<file path="src/rtl/flow_arbiter_fsm_if.sv">
// ---------------------------------------------------------------------------
// flow_arbiter_fsm_if
// Bundles the flow-control arbiter's handshake and bus signals.
//   master : arbiter side (drives VC pops, Main FIFO push, thresholds, status)
//   slave  : surrounding FIFOs / environment side
// Signals:
//   init, umbral_lleno_in, umbral_vacio_in : threshold load request and values
//   vc_empty, vc_data, vc_rd               : virtual-channel FIFO side
//   main_full, main_almost_full            : Main FIFO status
//   main_wr, main_data                     : Main FIFO push
//   umbral_lleno, umbral_vacio             : distributed thresholds
//   grant, state, idle_out, active_out, error_out : status
// ---------------------------------------------------------------------------
interface flow_arbiter_fsm_if #(
  parameter int DATA_W   = 6,
  parameter int NUM_VC   = 4,
  parameter int UMBRAL_W = 3
);
  logic                       init;
  logic [UMBRAL_W-1:0]        umbral_lleno_in;
  logic [UMBRAL_W-1:0]        umbral_vacio_in;
  logic [NUM_VC-1:0]          vc_empty;
  logic [NUM_VC*DATA_W-1:0]   vc_data;
  logic [NUM_VC-1:0]          vc_rd;
  logic                       main_full;
  logic                       main_almost_full;
  logic                       main_wr;
  logic [DATA_W-1:0]          main_data;
  logic [UMBRAL_W-1:0]        umbral_lleno;
  logic [UMBRAL_W-1:0]        umbral_vacio;
  logic [1:0]                 grant;
  logic [2:0]                 state;
  logic                       idle_out;
  logic                       active_out;
  logic                       error_out;

  modport master (
    input  init, umbral_lleno_in, umbral_vacio_in, vc_empty, vc_data,
           main_full, main_almost_full,
    output vc_rd, main_wr, main_data, umbral_lleno, umbral_vacio, grant,
           state, idle_out, active_out, error_out
  );

  modport slave (
    output init, umbral_lleno_in, umbral_vacio_in, vc_empty, vc_data,
           main_full, main_almost_full,
    input  vc_rd, main_wr, main_data, umbral_lleno, umbral_vacio, grant,
           state, idle_out, active_out, error_out
  );
endinterface

</file>
<file path="src/rtl/flow_arbiter_fsm.sv">
// ---------------------------------------------------------------------------
// flow_arbiter_fsm
// Round-robin arbiter moving words from four virtual-channel FIFOs into the
// Main FIFO, with RESET/INIT/IDLE/ACTIVE/ERROR sequencing and threshold
// distribution.
// Ports:
//   clk   : clock, all state on rising edge
//   reset : asynchronous active-high reset
//   bus   : flow_arbiter_fsm_if.master (see interface for signal list)
// ---------------------------------------------------------------------------
module flow_arbiter_fsm #(
  parameter int DATA_W   = 6,
  parameter int NUM_VC   = 4,
  parameter int UMBRAL_W = 3
) (
  input  logic                 clk,
  input  logic                 reset,
  flow_arbiter_fsm_if.master   bus
);

  typedef enum logic [2:0] {
    ST_RESET  = 3'd0,
    ST_INIT   = 3'd1,
    ST_IDLE   = 3'd2,
    ST_ACTIVE = 3'd3,
    ST_ERROR  = 3'd4
  } state_e;

  state_e              state_q;
  logic [1:0]          grant_q;
  logic                main_wr_q;
  logic [DATA_W-1:0]   main_data_q;
  logic [UMBRAL_W-1:0] lleno_q;
  logic [UMBRAL_W-1:0] vacio_q;

  logic                any_req_s;
  logic                overflow_s;
  logic                grant_ok_s;
  logic [1:0]          winner_s;
  logic [NUM_VC-1:0]   vc_rd_s;
  logic [DATA_W-1:0]   head_s;

  // First requester after 'last' in circular order; 'last' itself is checked
  // last. Scanning from the farthest offset down lets the nearest one win.
  function automatic logic [1:0] rr_pick(input logic [3:0] req, input logic [1:0] last);
    logic [1:0] idx;
    rr_pick = last;
    for (int k = 4; k >= 1; k--) begin
      idx = last + 2'(k);
      if (req[idx]) begin
        rr_pick = idx;
      end else begin
        rr_pick = rr_pick;
      end
    end
  endfunction

  // Grant decision and combinational pop strobe
  always_comb begin
    any_req_s  = |(~bus.vc_empty);
    // A push into a full Main FIFO is an overflow in any state but RESET.
    overflow_s = (state_q != ST_RESET) && main_wr_q && bus.main_full;
    winner_s   = rr_pick(~bus.vc_empty, grant_q);
    head_s     = bus.vc_data[winner_s*DATA_W +: DATA_W];
    // No pop on an overflow cycle: the word would be lost once ERROR is entered.
    grant_ok_s = (state_q == ST_ACTIVE) && !bus.init && !bus.main_almost_full
                 && any_req_s && !overflow_s;
    vc_rd_s    = '0;
    if (grant_ok_s) begin
      vc_rd_s[winner_s] = 1'b1;
    end else begin
      vc_rd_s = '0;
    end
  end

  // State machine, push path and threshold registers
  always_ff @(posedge clk or posedge reset) begin
    if (reset) begin
      state_q     <= ST_RESET;
      grant_q     <= 2'd3;
      main_wr_q   <= 1'b0;
      main_data_q <= '0;
      lleno_q     <= '0;
      vacio_q     <= '0;
    end else begin
      main_wr_q <= grant_ok_s;
      if (grant_ok_s) begin
        grant_q     <= winner_s;
        main_data_q <= head_s;
      end
      case (state_q)
        ST_RESET: state_q <= ST_INIT;
        ST_INIT: begin
          lleno_q <= bus.umbral_lleno_in;
          vacio_q <= bus.umbral_vacio_in;
          if (overflow_s)                                        state_q <= ST_ERROR;
          else if (bus.init)                                     state_q <= ST_INIT;
          else if (bus.umbral_vacio_in >= bus.umbral_lleno_in)   state_q <= ST_ERROR;
          else                                                   state_q <= ST_IDLE;
        end
        ST_IDLE: begin
          if (overflow_s)     state_q <= ST_ERROR;
          else if (bus.init)  state_q <= ST_INIT;
          else if (any_req_s) state_q <= ST_ACTIVE;
          else                state_q <= ST_IDLE;
        end
        ST_ACTIVE: begin
          if (overflow_s)      state_q <= ST_ERROR;
          else if (bus.init)   state_q <= ST_INIT;
          else if (grant_ok_s) state_q <= ST_ACTIVE;
          else if (!any_req_s) state_q <= ST_IDLE;
          else                 state_q <= ST_ACTIVE;  // stalled on almost-full
        end
        ST_ERROR: state_q <= ST_ERROR;
        default:  state_q <= ST_ERROR;
      endcase
    end
  end

  assign bus.vc_rd        = vc_rd_s;
  assign bus.main_wr      = main_wr_q;
  assign bus.main_data    = main_data_q;
  assign bus.umbral_lleno = lleno_q;
  assign bus.umbral_vacio = vacio_q;
  assign bus.grant        = grant_q;
  assign bus.state        = state_q;
  assign bus.idle_out     = (state_q == ST_IDLE);
  assign bus.active_out   = (state_q == ST_ACTIVE);
  assign bus.error_out    = (state_q == ST_ERROR);

endmodule

</file>
<file path="src/flat_wrapper.sv">
// flat-port wrapper written by rule: the top's interface ports become plain ports
module flow_arbiter_fsm_flat 
#(
  parameter int DATA_W   = 6,
  parameter int NUM_VC   = 4,
  parameter int UMBRAL_W = 3
)
  (clk, reset, bus_init, bus_umbral_lleno_in, bus_umbral_vacio_in, bus_vc_empty, bus_vc_data, bus_main_full, bus_main_almost_full, bus_vc_rd, bus_main_wr, bus_main_data, bus_umbral_lleno, bus_umbral_vacio, bus_grant, bus_state, bus_idle_out, bus_active_out, bus_error_out);
  flow_arbiter_fsm_if #(.DATA_W(DATA_W), .NUM_VC(NUM_VC), .UMBRAL_W(UMBRAL_W)) bus_i ();
  input  logic clk;
  input  logic reset;
  input wire logic [$bits(bus_i.init)-1:0] bus_init;
  input wire logic [$bits(bus_i.umbral_lleno_in)-1:0] bus_umbral_lleno_in;
  input wire logic [$bits(bus_i.umbral_vacio_in)-1:0] bus_umbral_vacio_in;
  input wire logic [$bits(bus_i.vc_empty)-1:0] bus_vc_empty;
  input wire logic [$bits(bus_i.vc_data)-1:0] bus_vc_data;
  input wire logic [$bits(bus_i.main_full)-1:0] bus_main_full;
  input wire logic [$bits(bus_i.main_almost_full)-1:0] bus_main_almost_full;
  output wire logic [$bits(bus_i.vc_rd)-1:0] bus_vc_rd;
  output wire logic [$bits(bus_i.main_wr)-1:0] bus_main_wr;
  output wire logic [$bits(bus_i.main_data)-1:0] bus_main_data;
  output wire logic [$bits(bus_i.umbral_lleno)-1:0] bus_umbral_lleno;
  output wire logic [$bits(bus_i.umbral_vacio)-1:0] bus_umbral_vacio;
  output wire logic [$bits(bus_i.grant)-1:0] bus_grant;
  output wire logic [$bits(bus_i.state)-1:0] bus_state;
  output wire logic [$bits(bus_i.idle_out)-1:0] bus_idle_out;
  output wire logic [$bits(bus_i.active_out)-1:0] bus_active_out;
  output wire logic [$bits(bus_i.error_out)-1:0] bus_error_out;
  assign bus_i.init = bus_init;
  assign bus_i.umbral_lleno_in = bus_umbral_lleno_in;
  assign bus_i.umbral_vacio_in = bus_umbral_vacio_in;
  assign bus_i.vc_empty = bus_vc_empty;
  assign bus_i.vc_data = bus_vc_data;
  assign bus_i.main_full = bus_main_full;
  assign bus_i.main_almost_full = bus_main_almost_full;
  assign bus_vc_rd = bus_i.vc_rd;
  assign bus_main_wr = bus_i.main_wr;
  assign bus_main_data = bus_i.main_data;
  assign bus_umbral_lleno = bus_i.umbral_lleno;
  assign bus_umbral_vacio = bus_i.umbral_vacio;
  assign bus_grant = bus_i.grant;
  assign bus_state = bus_i.state;
  assign bus_idle_out = bus_i.idle_out;
  assign bus_active_out = bus_i.active_out;
  assign bus_error_out = bus_i.error_out;
  flow_arbiter_fsm #(.DATA_W(DATA_W), .NUM_VC(NUM_VC), .UMBRAL_W(UMBRAL_W)) u_core (.clk(clk), .reset(reset), .bus(bus_i));
endmodule
</file>
<file path="config.mk">
export PLATFORM = asap7
export DESIGN_NAME = flow_arbiter_fsm_flat
export DESIGN_NICKNAME = d
export VERILOG_FILES = /design/src/rtl/flow_arbiter_fsm_if.sv /design/src/rtl/flow_arbiter_fsm.sv /design/src/flat_wrapper.sv
export SDC_FILE = /design/constraint.sdc
export NUM_CORES = 1
export LEC_CHECK = 0
export BUFFER_PORTS_ARGS = -buffer_cell BUFx2_ASAP7_75t_R
export CELL_PAD_IN_SITES_DETAIL_PLACEMENT = 1
export CELL_PAD_IN_SITES_GLOBAL_PLACEMENT = 1
export CORE_AREA = 1 1 9 7.3
export CORNER = WC
export DETAILED_ROUTE_END_ITERATION = 12
export DIE_AREA = 0 0 10 8.3
export GPL_TIMING_DRIVEN = 0
export PLACE_DENSITY_LB_ADDON = 0.1
export SETUP_SLACK_MARGIN = 2.0
export SYNTH_ARGS = -nofsm -noshare
export SYNTH_HDL_FRONTEND = slang
export SYNTH_SLANG_ARGS = --single-unit
</file>
<file path="constraint.sdc">
# times in ps, capacitances in fF
create_clock -name clk -period 910 [get_ports clk]
set_input_delay 45.5 -clock clk [delete_from_list [all_inputs] [get_ports clk]]
set_output_delay 45.5 -clock clk [all_outputs]
set_load 5 [all_outputs]
</file>
<file path="asap7_excerpts/config.mk">
# Some lines of asap7/config.mk
# The design's config.mk overrides what is set with ?=.
export DONT_USE_CELLS          = *x1p*_ASAP7* *xp*_ASAP7*
export DONT_USE_CELLS          += SDF* ICG*
export IO_PLACER_H             ?= M4
export IO_PLACER_V             ?= M5
export MIN_ROUTING_LAYER       ?= M2
export MIN_CLK_ROUTING_LAYER   ?= M4
export MAX_ROUTING_LAYER       ?= M7
</file>
<file path="asap7_excerpts/tech.lef">
# Some lines of asap7/lef/asap7_tech_1x_201209.lef
LAYER M2
  TYPE ROUTING ;
  DIRECTION HORIZONTAL ;
  WIDTH 0.018 ;
  PITCH 0.045 0.036 ;
END M2
LAYER M3
  TYPE ROUTING ;
  DIRECTION VERTICAL ;
  PITCH 0.036 ;
  WIDTH 0.018 ;
END M3
LAYER M4
  TYPE ROUTING ;
  DIRECTION HORIZONTAL ;
  PITCH 0.048 ;
  WIDTH 0.024 ;
END M4
LAYER M5
  TYPE ROUTING ;
  DIRECTION VERTICAL ;
  PITCH 0.048 ;
  WIDTH 0.024 ;
END M5
LAYER M6
  TYPE ROUTING ;
  DIRECTION HORIZONTAL ;
  PITCH 0.064 ;
  WIDTH 0.032 ;
END M6
LAYER M7
  TYPE ROUTING ;
  DIRECTION VERTICAL ;
  PITCH 0.064 ;
  WIDTH 0.032 ;
  TYPE ROUTING ;
  DIRECTION VERTICAL ;
END M7
# Some lines of asap7/lef/asap7sc7p5t_28_R_1x_220121a.lef
SITE asap7sc7p5t
  CLASS CORE ;
  SIZE 0.054 BY 0.270 ;
END asap7sc7p5t
</file>
<file path="asap7_excerpts/setRC.tcl">
# Some lines of asap7/setRC.tcl
# Resistance in kohm and capacitance in fF, per um of wire. Final timing uses extracted values instead.
set_layer_rc -layer M2 -resistance 4.62311E-02 -capacitance 1.84542E-01
set_layer_rc -layer M3 -resistance 3.63251E-02 -capacitance 1.53955E-01
set_layer_rc -layer M4 -resistance 2.03083E-02 -capacitance 1.89434E-01
set_layer_rc -layer M5 -resistance 1.93005E-02 -capacitance 1.71593E-01
set_layer_rc -layer M6 -resistance 1.18619E-02 -capacitance 1.76146E-01
set_layer_rc -layer M7 -resistance 1.25311E-02 -capacitance 1.47030E-01
set_wire_rc -signal -resistance 3.23151E-02 -capacitance 1.73323E-01
set_wire_rc -clock -resistance 5.13971E-02 -capacitance 1.44549E-01
</file>
<file path="asap7_excerpts/cells.lib">
/* An excerpt, not the whole library; the values are those that the flow read. It holds, for a
   selection of cell families, the type with the most instances after synthesis of the first run. It
   also covers part of the worst setup path after synthesis of the first run. Delay tables are given
   for some arcs of that path, cut to the rows and columns near its slews and loads. All files have
   the units and conditions of the first. Everything else is left out. */
/* asap7/lib/NLDM/asap7sc7p5t_INVBUF_RVT_SS_nldm_220122.lib.gz */
library (asap7sc7p5t_INVBUF_RVT_SS_nldm_211120) {
  delay_model : table_lookup;
  capacitive_load_unit (1,ff);
  leakage_power_unit : "1pW";
  time_unit : "1ps";
  voltage_unit : "1V";
  nom_temperature : 100;
  nom_voltage : 0.63;
  operating_conditions (PVT_0P63V_100C) {
    process : 1;
    temperature : 100;
    voltage : 0.63;
  }
  lu_table_template (delay_template_7x7_x1) {
    variable_1 : input_net_transition;
    variable_2 : total_output_net_capacitance;
  }
  cell (BUFx3_ASAP7_75t_R) {
    area : 0.08748;
    pin (Y) {
      direction : output;
      function : "A";
      timing () {
        related_pin : "A";
        timing_sense : positive_unate;
        timing_type : combinational;
        cell_fall (delay_template_7x7_x1) {
          index_1 ("10, 20");
          index_2 ("2.88, 5.76");
          values ( \
            "29.8185, 35.4588", \
            "33.4763, 39.1304" \
          );
        }
      }
    }
    pin (A) {
      direction : input;
      capacitance : 0.587707;
    }
  }
  cell (INVx1_ASAP7_75t_R) {
    area : 0.04374;
    leakage_power () {
      value : 707.158;
    }
    pin (Y) {
      direction : output;
      function : "!A";
    }
    pin (A) {
      direction : input;
      capacitance : 0.578766;
    }
  }
  cell (INVx2_ASAP7_75t_R) {
    area : 0.05832;
    pin (Y) {
      direction : output;
      function : "!A";
      timing () {
        related_pin : "A";
        timing_sense : negative_unate;
        timing_type : combinational;
        cell_fall (delay_template_7x7_x1) {
          index_1 ("10, 20, 40, 80");
          index_2 ("5.76, 11.52");
          values ( \
            "20.0403, 33.9318", \
            "23.8112, 37.7325", \
            "31.5101, 45.5291", \
            "43.3065, 60.842" \
          );
        }
      }
    }
    pin (A) {
      direction : input;
      capacitance : 1.10936;
    }
  }
}
/* asap7/lib/NLDM/asap7sc7p5t_SEQ_RVT_SS_nldm_220123.lib */
library (asap7sc7p5t_SEQ_RVT_SS_nldm_220123) {
  lu_table_template (delay_template_7x7) {
    variable_1 : input_net_transition;
    variable_2 : total_output_net_capacitance;
  }
  cell (DFFASRHQNx1_ASAP7_75t_R) {
    area : 0.37908;
    leakage_power () {
      value : 4004.39;
    }
    pin (QN) {
      direction : output;
      function : "IQN";
      timing () {
        related_pin : "CLK";
        timing_sense : non_unate;
        timing_type : rising_edge;
        cell_rise (delay_template_7x7) {
          index_1 ("5, 10");
          index_2 ("0.72, 1.44");
          values ( \
            "75.4111, 83.5419", \
            "77.2531, 85.3986" \
          );
        }
      }
    }
    pin (CLK) {
      direction : input;
      capacitance : 0.433982;
    }
    pin (D) {
      direction : input;
      capacitance : 0.527811;
    }
    pin (RESETN) {
      direction : input;
      capacitance : 0.704025;
    }
    pin (SETN) {
      direction : input;
      capacitance : 1.02641;
    }
    ff (IQN,IQNN) {
      clear : "!SETN";
      clocked_on : "CLK";
      next_state : "!D";
      preset : "!RESETN";
    }
  }
}
/* asap7/lib/NLDM/asap7sc7p5t_SIMPLE_RVT_SS_nldm_211120.lib.gz */
library (asap7sc7p5t_SIMPLE_RVT_SS_nldm_211120) {
  lu_table_template (delay_template_7x7_x1) {
    variable_1 : input_net_transition;
    variable_2 : total_output_net_capacitance;
  }
  cell (AND2x2_ASAP7_75t_R) {
    area : 0.08748;
    leakage_power () {
      value : 2258.46;
    }
    pin (Y) {
      direction : output;
      function : "(A * B)";
    }
    pin (A) {
      direction : input;
      capacitance : 0.447496;
    }
    pin (B) {
      direction : input;
      capacitance : 0.490388;
    }
  }
  cell (AND3x1_ASAP7_75t_R) {
    area : 0.08748;
    pin (Y) {
      direction : output;
      function : "(A * B * C)";
      timing () {
        related_pin : "A";
        timing_sense : positive_unate;
        timing_type : combinational;
        cell_rise (delay_template_7x7_x1) {
          index_1 ("10, 20");
          index_2 ("2.88, 5.76");
          values ( \
            "49.68, 68.6199", \
            "52.4902, 71.4648" \
          );
        }
      }
    }
    pin (A) {
      direction : input;
      capacitance : 0.548668;
    }
    pin (B) {
      direction : input;
      capacitance : 0.511133;
    }
    pin (C) {
      direction : input;
      capacitance : 0.510343;
    }
  }
  cell (OR2x2_ASAP7_75t_R) {
    area : 0.08748;
    pin (Y) {
      direction : output;
      function : "(A) + (B)";
      timing () {
        related_pin : "B";
        timing_sense : positive_unate;
        timing_type : combinational;
        cell_fall (delay_template_7x7_x1) {
          index_1 ("10, 20, 40");
          index_2 ("1.44, 2.88");
          values ( \
            "35.9717, 41.1937", \
            "38.7949, 44.0292", \
            "45.0362, 50.2291" \
          );
        }
      }
    }
    pin (A) {
      direction : input;
      capacitance : 0.473034;
    }
    pin (B) {
      direction : input;
      capacitance : 0.486821;
    }
  }
  cell (OR4x1_ASAP7_75t_R) {
    area : 0.10206;
    pin (Y) {
      direction : output;
      function : "(A) + (B) + (C) + (D)";
      timing () {
        related_pin : "D";
        timing_sense : positive_unate;
        timing_type : combinational;
        cell_fall (delay_template_7x7_x1) {
          index_1 ("5, 10, 20");
          index_2 ("0.72, 1.44");
          values ( \
            "56.8821, 63.1783", \
            "57.9101, 64.2198", \
            "59.705, 66.0229" \
          );
        }
      }
    }
    pin (A) {
      direction : input;
      capacitance : 0.553988;
    }
    pin (B) {
      direction : input;
      capacitance : 0.50988;
    }
    pin (C) {
      direction : input;
      capacitance : 0.505853;
    }
    pin (D) {
      direction : input;
      capacitance : 0.524946;
    }
  }
}
</file>
### The excerpt's cells in the synthesized netlist of the first run

Cells by type:

| library cell | count | total area (um^2) |
|---|---|---|
| INVx1 | 22 | 0.962 |
| DFFASRHQNx1 | 18 | 6.823 |
| AND2x2 | 16 | 1.400 |
| AND3x1 | 16 | 1.400 |
| OR2x2 | 5 | 0.437 |
| INVx2 | 3 | 0.175 |
| OR4x1 | 1 | 0.102 |
| BUFx3 | 1 | 0.087 |
| other types (20) | 62 | 6.721 |
| total | 144 | 18.108 |

### Cell delays on the worst setup path before layout of the first run

Ideal clock, no wire load.

| launch | value |
|---|---|
| kind | flip-flop to output port |
| launch clock arrival | 0.0 ps |

Arcs:

| library cell | pins | edges | input slew (ps) | load (fF) | arc delay (ps) | output arrival (ps) |
|---|---|---|---|---|---|---|
| DFFASRHQNx1 | CLK->QN | rise->rise | 0.0 | 1.11 | 78.0 | 78.0 |
| INVx2 | A->Y | rise->fall | 36.2 | 5.81 | 30.2 | 108.1 |
| AND2x2 | A->Y | fall->fall | 35.0 | 1.57 | 40.9 | 149.0 |
| OR4x1 | D->Y | fall->fall | 16.3 | 0.49 | 57.0 | 206.0 |
| OR2x2 | B->Y | fall->fall | 20.9 | 0.59 | 36.0 | 242.0 |
| BUFx3 | A->Y | fall->fall | 13.4 | 5.29 | 35.8 | 277.7 |
| INVx2 | A->Y | fall->rise | 24.9 | 2.74 | 20.5 | 298.3 |
| BUFx6f | A->Y | rise->rise | 25.3 | 4.90 | 30.5 | 328.8 |
| AND3x1 | A->Y | rise->rise | 18.1 | 5.00 | 65.9 | 394.7 |

| end of the path | value |
|---|---|
| arrival time | 394.7 ps |
| required time | 864.5 ps |
| path slack | 469.8 ps |

==> results.tsv, run 1 <==
metric	value	unit
ys_async_sr_fraction	100	%
cts_resized	0	
switchingPower	0.0335	mW
drc	0	
syn_avg_cell_area	0.126	um2
pin_count	64	
slew_violations	0	
reg2reg_slack	436	ps
rows	23	
p_per_area	3200	nW/um2
syn_inst	144	
port_buffers	63	
clkPwrFrac	14.1	%
wl_m2	188	um
hold_start	bus_umbral_lleno_in[2]	
setup_tns	0	ps
min_path_type	input port to register	
swShare	41.5	%
post-place-ws	443	ps
clockBufferDepth	2	
skew	6.33	ps
grt_max_degree	19	
die_area	83.0	um2
drv_cap	0	
period_minus_slack	557	ps
crit_required	865	ps
r2r-start	u_core.bus.grant[1]	
critical_path.startpoint_type	register	
grt_usage	7.21	%
setup_viol	0	
place_congestion	0.528	
synth_top_cell_area_share	37.7	%
fp.dieH	8.30	um
diodes	0	
placedCellCount	270	
p_total	0.0808	mW
vias	1599	
cts_root_buffer	BUFx2	
instances_no_fill	275	
ys_top_cells_by_area	DFFASRHQNx1, AND2x2, AND3x1	
r2r_end	u_core.bus.main_data[1]	
synthToLayoutAreaGrowth	39.5	%
grt.overflow.total	0	
max_freq	1790	MHz
slew_headroom	23.2	%
critPathKind	register to primary output	
rsz0062_at_grt	false	
route.m3.wl	213	um
holdWs	5.17	ps
end_kind	primary output	
worstRegToRegCells	7	
design_area	25.3	um2
ys_seq_area_share	37.7	%
wl_m4	40	um
worstMarginPinSlew	246	ps
routedWlPerCell	1.71	um
ys_types	28	
dp_hpwl	397	um
layout_setup_ws	353	ps
cts_buffers	3	
worstPathArrival	512	ps
power_leakage	276	nW
p_seq_share	32.9	%
cts_setup_buffers	0	
die_w	10	um
min_period_over_period	61.2	%
drt_iter0_drc	26	
crit_fanout	10	
yosys_warnings	1	
drive_above_1_share	50.7	%
synth_largest_area_cell	DFFASRHQNx1	
finalHoldViolCount	0	
cts.hold.buffers_added	0	
cts.sinks	18	
status	completed	
min_to	u_core.bus.umbral_lleno[2]	
firstDrtPassIters	2	
core_area	49.3	um2
hold_depth	2	
cts_tree	done	
synth_area	18.1	um2
detail-route-antenna-nets	0	
htreeDepth	1	
vias_per_cell	5.81	
placed_cell_area	24.8	um2
fin_nets	269	
synth_flop_cell	DFFASRHQNx1	
grt_pass1_vias	1680	
final_core_util	51.2	%
power.internal	0.0470	mW
totalWireLength	469	um
peakVddDrop	1.32	mV
grt_pass1_wl	764	um
power_frac_comb	53.1	%
initial_core_util	36.7	%
synth-seq-cells	18	
cts.reportedPaths.clkPinSlew	51	ps
clk_latency	68	ps
==> cells in the mapped netlist (3+ instances only) <==
| library cell | n |
|---|---|
| AND2x2 | 16 |
| AND3x1 | 16 |
| AO21x1 | 10 |
| AO221x1 | 7 |
| BUFx6f | 3 |
| DFFASRHQNx1 | 18 |
| INVx1 | 22 |
| INVx2 | 3 |
| NAND2x1 | 9 |
| NOR2x1 | 3 |
| OA211x2 | 3 |
| OA21x2 | 8 |
| OR2x2 | 5 |
| OR3x1 | 3 |
==> layout by cell type, fill, tap and decap left out, drive strengths merged <==
cell type	instances
NAND2	9
OAI22	1
AOI21	2
AO32	1
INV	27
OR3	3
OR2	5
AOI211	1
NOR2	3
OA21	8
DFFASRHQN	18
AND4	1
OA211	3
BUF	74
MAJ	2
OR4	1
AO221	7
AO211	1
AND3	16
AO21	10
TIEHI	18
AND2	18
==> critical path, stage by stage (launching register included) <==
cell and delay (ps):
DFFASRHQNx1 129, NOR2x1 44, AO21x1 41, AO221x1 53, BUFx2 52, INVx1 37
AND3x1 44, BUFx2 43
==> area by class of cell <==
cell class                 count  area [um2]
tap                           46        1.34
buffer                         6       0.671
inverter                      27        1.30
timing repair buffer          64        4.67
clock buffer                   4       0.394
tie                           18       0.787
fill                         412        24.0
multi-input combinational     92        9.27
sequential                    18        6.82
==> power groups by stage <==
stage,Combinational [mW],Sequential [mW],Clock (mW)
2_1_floorplan,0.0320,0.0265,0
3_3_place_gp,0.0422,0.0269,0
3_5_place_dp,0.0431,0.0271,0
4_1_cts,0.0432,0.0266,0.0116
5_1_grt,0.0450,0.0270,0.0121
6_report,0.0429,0.0266,0.0114
==> routing by layer <==
layer  part of all wire (%)  GRT usage (%)
M2                       40           16.0
M3                       45           13.5
M4                      8.5           2.47
M5                      5.8           3.37
M6                        0              0
M7                        0              0
==> flip-flops by register name (all words and copies together) (netlist names) <==
register                 cells
u_core.bus.state             3
u_core.bus.umbral_vacio      3
u_core.bus.main_wr           1
u_core.bus.umbral_lleno      3
u_core.bus.main_data         6
u_core.bus.grant             2
==> cells by family after synthesis <==
kind of cell | Yosys count | synth area share [%]
fa+ha+maj | 2 | 1.45
flops | 18 | 37.7
other cells | 1 | 0.242
compound gates | 34 | 21.9
simple gates | 56 | 27.9
buf+inv | 33 | 10.9
==> worst max path at each step <==
stage	startpoint	endpoint	slack (ps)	depth (start not counted)
2_1_floorplan	u_core.bus.main_wr	bus_vc_rd[0]	470	8
3_3_place_gp	u_core.bus.grant[1]	bus_vc_rd[0]	452	7
3_5_place_dp	u_core.bus.grant[1]	bus_vc_rd[0]	443	7
4_1_cts	u_core.bus.grant[1]	bus_vc_rd[0]	353	7
5_1_grt	u_core.bus.grant[1]	bus_vc_rd[0]	340	7
6_report	u_core.bus.grant[1]	bus_vc_rd[0]	353	7
No activity file was read; power rests on OpenSTA's default activity.
==> inputs of run 2 (changes only) <==
--- a/config.mk
+++ b/config.mk
@@ -8,10 +8,10 @@
 export BUFFER_PORTS_ARGS = -buffer_cell BUFx2_ASAP7_75t_R
 export CELL_PAD_IN_SITES_DETAIL_PLACEMENT = 1
 export CELL_PAD_IN_SITES_GLOBAL_PLACEMENT = 1
-export CORE_AREA = 1 1 9 7.3
+export CORE_AREA = 1 1 9.3 7.5
 export CORNER = WC
 export DETAILED_ROUTE_END_ITERATION = 12
-export DIE_AREA = 0 0 10 8.3
+export DIE_AREA = 0 0 10.3 8.5
 export GPL_TIMING_DRIVEN = 0
 export PLACE_DENSITY_LB_ADDON = 0.1
 export SETUP_SLACK_MARGIN = 2.0
==> constraint.sdc (replaced) <==
# times in ps, capacitances in fF
create_clock -name clk -period 540 [get_ports clk]
set_input_delay 27 -clock clk [delete_from_list [all_inputs] [get_ports clk]]
set_output_delay 27 -clock clk [all_outputs]
set_load 5 [all_outputs]
==> results.tsv, run 2 (same netlist as run 1, synthesis figures left out) <==
metric	value	unit	change
status	completed		unchanged
cp_common_cell	BUFx2		unchanged
vias	1631		was 1599
slew_violations	0		unchanged
grt.overflow.total	0		unchanged
period_minus_slack	514	ps	
cts_buffers	3		unchanged
htreeDepth	1		unchanged
startpoint	u_core.bus.grant[1]		unchanged
crit_required	513	ps	was 865 ps
port_buffers	63		unchanged
synthToLayoutAreaGrowth	43.2	%	was 39.5%
design_area	25.9	um2	was 25.3 um2
place_congestion	0.547		was 0.528
crit_fanout	10		unchanged
drv_cap	0		unchanged
end_kind	primary output		unchanged
slew_headroom	21.2	%	was 23.2%
m4_usage	2.81	%	was 2.47%
grt_pass1_vias	1731		was 1680
critPathKind	register to primary output		unchanged
finalHoldViolCount	0		unchanged
peakVddDrop	2.19	mV	was 1.32 mV
fin_nets	278		was 269
critical_path.startpoint_type	register		unchanged
initial_core_util	35.3	%	was 36.7%
grt_pass1_wl	770	um	was 764 um
grt_use_m2	14.8	%	was 16.0%
clk_latency	67	ps	was 68 ps
cts.sinks	18		unchanged
slowest_stage	DFFASRHQNx1		unchanged
vias_per_cell	5.74		was 5.81
r2r_end	u_core.bus.main_data[0]		was u_core.bus.main_data[1]
placed_cell_area	24.8	um2	unchanged
max_freq	1940	MHz	
worstMarginPinSlew	252	ps	was 246 ps
drc	0		unchanged
fp.dieH	8.50	um	was 8.30 um
worstRegToRegCells	7		unchanged
setup_tns	0	ps	unchanged
cp-endpoint	bus_vc_rd[0]		unchanged
dp_hpwl	397	um	about the same
diodes	0		unchanged
grt_max_degree	19		unchanged
fillCellCount	398		was 412
die_area	87.6	um2	was 83.0 um2
final_common_cell	BUFx2		unchanged
detail-route-antenna-nets	0		unchanged
clockBufferDepth	2		unchanged
crit_path_cell_trace	BUFx3 > AO21x1 > AO221x1 > BUFx2 > INVx2 > AND3x1 > BUFx2		was NOR2x1 > AO21x1 > AO221x1 > BUFx2 > INVx1 > AND3x1 > BUFx2
grt_usage	6.92	%	was 7.21%
cts.reportedPaths.clkPinSlew	49	ps	was 51 ps
post-place-ws	83.1	ps	was 443 ps
cts_root_buffer	BUFx2		unchanged
cts_tree	done		unchanged
holdWs	11.8	ps	was 5.17 ps
worstPathArrival	487	ps	was 512 ps
cp_slowest_stage_delay	128	ps	was 129 ps
rows	23		unchanged
r2r-start	u_core.bus.grant[0]		was u_core.bus.grant[1]
p_per_area	5310	nW/um2	was 3200 nW/um2
totalWireLength	474	um	was 469 um
grt_busiest_layer	M2		unchanged
routedWlPerCell	1.67	um	was 1.71 um
setup_viol	0		unchanged
globalRoutem3Util	12.8	%	was 13.5%
min_period_over_period	95.3	%	
die_w	10.3	um	was 10 um
layout_setup_ws	25.5	ps	was 353 ps
largest_register_ffs	6		unchanged
final_cell_mix	BUFx2, INVx1, DFFASRHQNx1, TIEHIx1		unchanged
skew	6.05	ps	was 6.33 ps
firstDrtPassIters	2		unchanged
core_area	51.3	um2	was 49.3 um2
min_path_type	input port to register		unchanged
drive_above_1_share	52.9	%	was 50.7%
reg2reg_slack	85	ps	was 436 ps
pin_count	64		unchanged
power_leakage	287	nW	was 276 nW
rsz0062_at_grt	false		unchanged
drt_iter0_drc	22		was 26
## run 2: cell types whose count changed in the layout (fill, tap and decap cells not counted)
| cell | before | now |
|---|---|---|
| INVx2 | 3 | 4 |
| INVx1 | 22 | 21 |
| BUFx3 | 1 | 2 |
| BUFx2 | 69 | 77 |
## run 2: where the power goes
part | total, mW | internal (mW) | switching (mW) | leakage [nW]
combinational | 0.0745 | 0.0339 | 0.0403 | 239
sequential | 0.0443 | 0.0376 | 0.00665 | 41.7
clock | 0.0189 | 0.00933 | 0.00956 | 6.13
total | 0.138 | 0.0809 | 0.0565 | 287
## run 2: critical path, delay by kind of cell (launching register included)
kind / cells / cell delay (ps)
DFF: 1 / 128
AOI/OAI and AO/OA: 2 / 84
buffers and inverters: 4 / 168
and+or+nand+nor: 1 / 39
## run 2: layout make-up
cell class / count / area (um2) / share of cell area (%)
Multi-Input combinational cell: 92 / 9.27 / 35.8
Sequential cell: 18 / 6.82 / 26.3
Timing Repair Buffer: 73 / 5.34 / 20.6
Tap cell: 46 / 1.34 / 5.17
Inverter: 27 / 1.31 / 5.06
Tie cell: 18 / 0.787 / 3.04
Buffer: 6 / 0.671 / 2.59
Clock buffer: 4 / 0.394 / 1.52
## run 2: layer usage
metal | vias up | routed length [um]
M1 | 648 | -
M2 | 857 | 192
M3 | 90 | 206
M4 | 36 | 35
M5 | 0 | 40
M6 | 0 | 0
M7 | - | 0
## run 2: repair_timing
action                                 4_1_cts  5_1_grt
setup endpoints to repair                    0        4
setup buffers                                0        3
hold buffers                                 7        0
endpoints found under the hold margin        7        0
gates resized for setup                      0        1
## run 2: worst min-delay path by stage
stage / from / endpoint / slack [ps] / cells after the start
final: bus_main_full / u_core.bus.state[2] / 12 / 3
after global routing: bus_main_full / u_core.bus.state[2] / 7 / 3
after CTS: bus_main_full / u_core.bus.state[2] / 10 / 3
after detailed placement: bus_umbral_lleno_in[1] / u_core.bus.umbral_lleno[1] / 70 / 2
after global placement: bus_init / u_core.bus.state[1] / 69 / 3
after floorplan: bus_init / u_core.bus.state[1] / 39 / 2
## run 2: per-stage QoR
stage               util (%)  instances  total power, mW
global route            50.6        284            0.143
floorplan                  -        161           0.0984
finish                  50.6        284            0.138
detailed placement      48.3        270            0.118
global placement        48.3        270            0.116
CTS                     50.1        281            0.137
